### config.mk
export PLATFORM = ihp-sg13g2
export DESIGN_NAME = serial_adder
export DESIGN_NICKNAME = d
export VERILOG_FILES = /design/src/rtl/serial_adder.sv
export SDC_FILE = /design/constraint.sdc
export NUM_CORES = 1
export LEC_CHECK = 0
export ABC_AREA = 1
export BUFFER_PORTS_ARGS = -buffer_cell sg13g2_buf_2
export CORE_MARGIN = 20
export CORE_UTILIZATION = 29
export CTS_CLUSTER_DIAMETER = 200
export DETAILED_ROUTE_END_ITERATION = 7
export GPL_ROUTABILITY_DRIVEN = 0
export PLACE_DENSITY = 0.43
export RECOVER_POWER = 100
export SLEW_MARGIN = 30
export SYNTH_ARGS = -nofsm -noshare
export SYNTH_HDL_FRONTEND = slang
export SYNTH_SLANG_ARGS = --single-unit
### constraint.sdc
create_clock -name clk -period 2 [get_ports clk]
set_input_delay 0.2 -clock clk [delete_from_list [all_inputs] [get_ports clk]]
set_output_delay 0.2 -clock clk [all_outputs]
set_load 0.03 [all_outputs]
### src/rtl/serial_adder.sv
// Bit-serial adder: one full-adder bit per clock, LSB first, with a registered carry.
// A start in IDLE captures the operands; the result is presented with a one-cycle done pulse.
module serial_adder #(
  parameter int WIDTH = 8
) (
  input  logic             clk,
  input  logic             rst,
  input  logic             start,
  input  logic [WIDTH-1:0] A,
  input  logic [WIDTH-1:0] B,
  input  logic             Cin,
  output logic             busy,
  output logic             done,
  output logic [WIDTH-1:0] S,
  output logic             C
);

  localparam int CW = (WIDTH > 1) ? $clog2(WIDTH) : 1;
  localparam logic [CW-1:0] LAST_IDX = CW'(WIDTH - 1);

  localparam logic [1:0] ST_IDLE  = 2'd0;
  localparam logic [1:0] ST_SHIFT = 2'd1;
  localparam logic [1:0] ST_DONE  = 2'd2;

  logic [1:0]       state_q, state_d;
  logic [CW-1:0]    cnt_q, cnt_d;
  logic [WIDTH-1:0] a_q, a_d;
  logic [WIDTH-1:0] b_q, b_d;
  logic             carry_q, carry_d;
  logic [WIDTH-1:0] sum_q, sum_d;
  logic             c_q, c_d;

  logic a_bit, b_bit, sum_bit, carry_out;

  // Single full adder working on the bit selected by the counter.
  assign a_bit     = a_q[cnt_q];
  assign b_bit     = b_q[cnt_q];
  assign sum_bit   = a_bit ^ b_bit ^ carry_q;
  assign carry_out = (a_bit & b_bit) | (carry_q & (a_bit ^ b_bit));

  always_comb begin
    state_d = state_q;
    cnt_d   = cnt_q;
    a_d     = a_q;
    b_d     = b_q;
    carry_d = carry_q;
    sum_d   = sum_q;
    c_d     = c_q;
    case (state_q)
      ST_IDLE: begin
        if (start) begin
          a_d     = A;
          b_d     = B;
          carry_d = Cin;
          cnt_d   = '0;
          state_d = ST_SHIFT;
        end
      end
      ST_SHIFT: begin
        // Sum bits enter at the MSB so bit 0 lands at position 0 after WIDTH shifts.
        sum_d   = {sum_bit, sum_q[WIDTH-1:1]};
        carry_d = carry_out;
        if (cnt_q == LAST_IDX) begin
          cnt_d   = '0;
          c_d     = carry_out;
          state_d = ST_DONE;
        end else begin
          cnt_d = cnt_q + CW'(1);
        end
      end
      ST_DONE: begin
        state_d = ST_IDLE;
      end
      default: begin
        state_d = ST_IDLE;
      end
    endcase
  end

  always_ff @(posedge clk or posedge rst) begin
    if (rst) begin
      state_q <= ST_IDLE;
      cnt_q   <= '0;
      a_q     <= '0;
      b_q     <= '0;
      carry_q <= 1'b0;
      sum_q   <= '0;
      c_q     <= 1'b0;
    end else begin
      state_q <= state_d;
      cnt_q   <= cnt_d;
      a_q     <= a_d;
      b_q     <= b_d;
      carry_q <= carry_d;
      sum_q   <= sum_d;
      c_q     <= c_d;
    end
  end

  assign busy = (state_q == ST_SHIFT);
  assign done = (state_q == ST_DONE);
  assign S    = sum_q;
  assign C    = c_q;

endmodule

==> flow_summary.yaml, run 1 <==
placement:
  hpwl_mm: 3.93
  port_buffers: 30
  dpl-instance-area_mm2: 0.00309
final_layout:
  final_util: 0.338
  fin_nets: 217
  area_growth_pct: 10.5
  final_cell_mix: "31 x dfrbpq_1, 21 x buf_1, 20 x mux2_1"
  drive_gt1_frac: 0.224
  antenna_cells: 0
  final_common_cell: "dfrbpq_1"
  design_area_mm2: 0.00318
drt:
  wirelength_mm: 4.81
  routed_via_density: 5.66
  ant_nets: 0
  routedWlPerCell_um: 24.6
  drtPass1Iterations: 4
  vias: 1109
  drt_iter0_drc: 42
  drc_errors: 0
timing:
  rsz0062_at_grt: "no"
  tns_ns: 0
  tightest_slew_ns: 0.579
  finalCritPeriodShare: 0.670
  drv_fanout: 0
  setup_violations: 0
  max_freq_mhz: 746
  maxSlewHeadroom: 0.769
  finalCriticalPeriod_ns: 1.34
  clock_skew_ns: 0.00373
  slew_viol_final: 0
  hold_viol_final: 0
clock_network:
  numCtsBuffers: 9
  postCtsHoldBufs: 0
  clk_pin_slew_ns: 0.04
  cts_tree: "built"
  cts.sinks: 31
  cts_resized: 0
  clockBufferDepth: 2
  cts_setup_buffers: 0
  clk-insertion-delay-late_ns: 0.22
  h-tree-depth: 3
  clockRootBuffer: "buf_4"
grt:
  antenna_found_initial: 0
  grt_overflow_total: 0
  grt_max_degree: 9
  first_global_vias: 1212
  grt_pass1_wl_mm: 7.63
  grt_use_total: 0.0374
floorplan:
  start_util: 0.306
  dieArea_mm2: 0.0195
  die_x_um: 140
  die_h_um: 140
  num_rows: 25
  taps: 0
  ios: 31
  coreArea_mm2: 0.00939
pwr:
  powerDensity_mw_per_mm2: 851
  p_total_mw: 2.70
  swShare: 0.302
  p_leak_nw: 402
  p_comb_frac: 0.363
  p_int_mw: 1.89
  seq_power_share: 0.524
  power.switching_mw: 0.817
  vdd_drop_max_mv: 4.90
  p_clk_frac: 0.113
outcome:
  status: "completed"
synth:
  netlist_area_mm2: 0.00287
  ys_seq_elements: 31
  seq_area_frac_synth: 0.528
  ys_types: 25
  yosysWarnings: 1
  syn_inst: 151
  synth_nets: 171
  synth.avg_cell_area_um2: 19.0
setup_path:
  path_max_fanout: 8
  critPathCaptureType: "flip-flop"
  required_ns: 2.10
  worstPathArrival_ns: 1.44
  worstSetupStartpointType: "flip-flop"
  worstSetupPathType: "flip-flop to flip-flop"
  rrSetupSlack_ns: 0.66
job:
  timing.max_cap.violations: 0
hold_path:
  hp-class: "input port to flip-flop"
[stage by stage]
step | hold slack, ns | worst slack, ns | std cells
after floorplan | 0.279 | 1.06 | 151
after global placement | 0.299 | 0.791 | 186
after detailed placement | 0.297 | 0.731 | 186
after CTS | 0.127 | 0.717 | 196
after global routing | 0.125 | 0.536 | 196
final | 0.140 | 0.659 | 196
[layer usage]
metal	GRT usage	up-vias	wire length, um
Metal1	-	620	-
Metal2	0.0901	479	2590
Metal3	0.0619	10	2160
Metal4	0.000959	0	59
Metal5	0	-	0
[state kept, by name, summed over array words and instances (netlist names)]
signal,flops
S,8
carry_q,1
state_q,2
a_q,8
C,1
b_q,8
cnt_q,3
[cells by family after synthesis]
family | Yosys count | share of synthesized area
AO/OA/AOI/OAI | 13 | 0.0486
buffers and inverters | 21 | 0.0865
flip-flops | 31 | 0.528
multiplexers | 20 | 0.126
AND/OR/NAND/NOR | 66 | 0.210
[layout make-up]
cell class	count	area (um2)
clock buffer	9	131
multi-input combinational	99	1080
inverter	16	118
timing repair buffer	40	325
fill	622	6210
clock inverter	1	5.44
sequential	31	1520
[critical path, cell delays in order (launching register included)]
cell and delay (ns):
dfrbpq_1 0.21, nor3_1 0.48, buf_1 0.32, mux2_1 0.21
[cell usage after synthesis]
| cell | number | area, um2 |
|---|---|---|
| nor2_1 | 10 | 72.6 |
| o21ai_1 | 5 | 45.4 |
| nand2b_2 | 1 | 14.5 |
| buf_2 | 1 | 9.07 |
| nor2b_1 | 4 | 36.3 |
| nor2b_2 | 1 | 12.7 |
| buf_1 | 1 | 7.26 |
| nor4_1 | 1 | 10.9 |
| nor2_2 | 5 | 54.4 |
| a221oi_1 | 1 | 14.5 |
| nand2_2 | 8 | 87.1 |
| nand3_1 | 14 | 127 |
| mux2_1 | 20 | 363 |
| nor3_2 | 2 | 32.7 |
| a21oi_1 | 4 | 36.3 |
| dfrbpq_1 | 31 | 1520 |
| buf_8 | 1 | 23.6 |
| a21oi_2 | 3 | 43.5 |
| inv_2 | 1 | 7.26 |
| nand2b_1 | 3 | 27.2 |
| inv_16 | 1 | 34.5 |
| nand2_1 | 14 | 102 |
| buf_16 | 2 | 90.7 |
| nor3_1 | 3 | 27.2 |
| inv_1 | 14 | 76.2 |
[power groups by stage]
stage               clock network [mW]  registers, mW  logic [mW]
floorplan                            0           1.47       0.840
global route                     0.340           1.45        1.09
CTS                              0.316           1.44        1.04
detailed placement                   0           1.45        1.04
global placement                     0           1.44        1.03
finish                           0.305           1.42       0.982
[worst paths after layout]
check | startpoint | end | cells after the start
hold reg to reg | S[7]$_DFFE_PP0P_ | S[7]$_DFFE_PP0P_ | 2
setup reg to reg | state_q[0]$_DFFE_PP0P_ | a_q[6]$_DFFE_PP0P_ | 3
min in group asynchronous | rst | S[1]$_DFFE_PP0P_ | 2
hold / removal | B[5] | b_q[5]$_DFFE_PP0P_ | 3
setup / recovery | state_q[0]$_DFFE_PP0P_ | a_q[6]$_DFFE_PP0P_ | 3
max in group asynchronous | rst | a_q[6]$_DFFE_PP0P_ | 4
Note: power is estimated with default switching activity, not from simulation.
==> run 2: changes to the inputs <==
--- a/config.mk
+++ b/config.mk
@@ -5,14 +5,14 @@
 export SDC_FILE = /design/constraint.sdc
 export NUM_CORES = 1
 export LEC_CHECK = 0
-export ABC_AREA = 1
+export ABC_AREA = 0
 export BUFFER_PORTS_ARGS = -buffer_cell sg13g2_buf_2
 export CORE_MARGIN = 20
 export CORE_UTILIZATION = 29
 export CTS_CLUSTER_DIAMETER = 200
 export DETAILED_ROUTE_END_ITERATION = 7
 export GPL_ROUTABILITY_DRIVEN = 0
-export PLACE_DENSITY = 0.43
+export PLACE_DENSITY = 0.46
 export RECOVER_POWER = 100
 export SLEW_MARGIN = 30
 export SYNTH_ARGS = -nofsm -noshare
==> constraint.sdc (replaced) <==
create_clock -name clk -period 1.2 [get_ports clk]
set_input_delay 0.12 -clock clk [delete_from_list [all_inputs] [get_ports clk]]
set_output_delay 0.12 -clock clk [all_outputs]
set_load 0.03 [all_outputs]
==> run 2 against run 1 <==
Via count decreased by 21%. Worst setup slack got worse by 0.56 ns. Combinational power increased by 46%. Sequential power increased by 67%. Clock-buffer cell count unchanged. Synthesized cell count decreased by 36%. Clock power increased by 67%. Die area decreased by 9.0%. Critical endpoint is now S[7]$_DFFE_PP0P_. Largest cell class unchanged. Highest routed layer unchanged.
==> flow_summary.yaml, run 2 <==
setup_path:
  cp.depth: 5
  critical_path.top_delay_family: "multiplexers"
  crit_slowest_cell: "mux4_1"
  startpoint: "cnt_q[0]$_DFFE_PP0P_"
  required_ns: 1.31
  worstSetupEndpoint: "S[7]$_DFFE_PP0P_"
  worstPathArrival_ns: 1.21
  worstSetupStartpointType: "flip-flop"
  slowest_delay_ns: 0.26
  rrSetupSlack_ns: 0.1
  crit_chain: "mux4_1, mux2_2, xor2_1, xnor2_1, mux2_1"
  critPathCaptureType: "flip-flop"
  worst-r2r-cell-count: 5
  reg2reg_to: "S[7]$_DFFE_PP0P_"
  regToRegStartpoint: "cnt_q[0]$_DFFE_PP0P_"
  path_max_fanout: 4
  worstSetupPathType: "flip-flop to flip-flop"
  critPathBufInv: 0
floorplan:
  coreArea_mm2: 0.00805
  dieArea_mm2: 0.0177
  ios: 31
  start_util: 0.312
  taps: 0
  num_rows: 23
  die_h_um: 133
  die_x_um: 133
drt:
  vias: 873
  drtPass1Iterations: 3
  wirelength_mm: 4.22
  drt_iter0_drc: 41
  routed_via_density: 6.02
  routedWlPerCell_um: 29.1
  ant_nets: 0
  drc_errors: 0
grt:
  grt_use_total: 0.0372
  grt_overflow_total: 0
  first_global_vias: 990
  grt_pass1_wl_mm: 6.74
  antenna_found_initial: 0
  grt_max_degree: 9
timing:
  hold_viol_final: 0
  slew_viol_final: 0
  rsz0062_at_grt: "no"
  tightest_slew_ns: 0.304
  tns_ns: 0
  clock_skew_ns: 0.00230
  maxSlewHeadroom: 0.879
  setup_violations: 0
  max_freq_mhz: 908
  finalCritPeriodShare: 0.918
  finalCriticalPeriod_ns: 1.10
  drv_fanout: 0
outcome:
  status: "completed"
final_layout:
  final_common_cell: "dfrbpq_1"
  final_cell_mix: "31 x dfrbpq_1, 26 x mux2_1, 21 x buf_2"
  drive_gt1_frac: 0.241
  final_util: 0.367
  fin_nets: 166
  antenna_cells: 0
  area_growth_pct: 17.4
pwr:
  vdd_drop_max_mv: 7.53
  powerDensity_mw_per_mm2: 1460
  p_leak_nw: 331
clock_network:
  cts_tree: "built"
  cts_resized: 0
  clk-insertion-delay-late_ns: 0.22
  clk_pin_slew_ns: 0.04
  numCtsBuffers: 9
  h-tree-depth: 3
  cts_setup_buffers: 0
  clockRootBuffer: "buf_4"
  postCtsHoldBufs: 0
  cts.sinks: 31
  clockBufferDepth: 2
synth:
  synth.top_cell.area_share: 0.603
  ys_seq_elements: 31
  synth_area_leaders: "dfrbpq_1 60%, mux2_1 19%, mux4_1 6.1%"
  yosysWarnings: 1
  synth.avg_cell_area_um2: 26.2
  netlist_area_mm2: 0.00252
  synth_nets: 116
  ys_types: 23
  seq_area_frac_synth: 0.603
  yosys.cell_count.top_type: "dfrbpq_1"
  synth_common_cells: "31 x dfrbpq_1, 26 x mux2_1, 7 x inv_1, 4 x mux4_1"
  synth_top_cell_by_area: "dfrbpq_1"
  syn_inst: 96
  synth_flop_cell: "dfrbpq_1"
job:
  timing.max_cap.violations: 0
placement:
  hpwl_mm: 3.33
  port_buffers: 30
hold_path:
  hp-class: "input port to flip-flop"
[run 2: power breakdown]
group | internal (mW) | switching, mW
clock network | 0.276 | 0.232
registers | 2.13 | 0.244
logic | 0.843 | 0.589
[run 2: cell type report]
type | count | area [um2]
fill | 520 | 5100
sequential | 31 | 1520
multi-input combinational | 54 | 889
timing repair buffer | 43 | 374
clock buffer | 9 | 131
inverter | 7 | 38.1
clock inverter | 1 | 5.44
[run 2: kinds of logic (layout without fill, tap and decap cells)]
kind of cell,Yosys count,in the layout,synth area share
multiplexers,31,31,0.256
flip-flops,31,31,0.603
AND/OR/NAND/NOR,12,12,0.0461
buffers and inverters,11,60,0.0433
AO/OA/AOI/OAI,9,9,0.0396
XOR/XNOR,2,2,0.0115
[run 2: per-stage QoR]
stage	instances	total power [mW]	area, um2	worst slack (ns)	hold WS (ns)
floorplan	96	3.53	2520	0.127	0.249
global placement	135	3.85	2830	0.122	0.308
detailed placement	135	3.87	2830	0.0993	0.310
CTS	145	4.39	2970	0.00826	0.0728
global route	145	4.56	2960	0.0172	0.0554
finish	145	4.31	2960	0.0984	0.0860
[run 2: worst reg2reg max path: cells and delay by family, from the launching register on]
kind | cells | stage delay (ns)
XOR/XNOR | 2 | 0.21
multiplexers | 3 | 0.54
flip-flops | 1 | 0.25
[run 2: how the worst min path moves through the flow]
stage | depth (start not counted) | startpoint | to | slack (ns)
detailed placement | 1 | C$_DFFE_PP0P_ | C$_DFFE_PP0P_ | 0.31
global placement | 2 | A[5] | a_q[5]$_DFFE_PP0P_ | 0.31
finish | 2 | B[5] | b_q[5]$_DFFE_PP0P_ | 0.09
global route | 2 | B[5] | b_q[5]$_DFFE_PP0P_ | 0.06
CTS | 2 | B[5] | b_q[5]$_DFFE_PP0P_ | 0.07
floorplan | 1 | A[0] | a_q[0]$_DFFE_PP0P_ | 0.25
[run 2: metal layers]
layer	track usage	share of wire	routed length, um	vias to the layer above
Metal1	-	-	-	469
Metal2	0.0859	0.49	2050	392
Metal5	0	0	0	-
Metal4	0.00267	0.025	106	0
Metal3	0.0633	0.49	2070	12
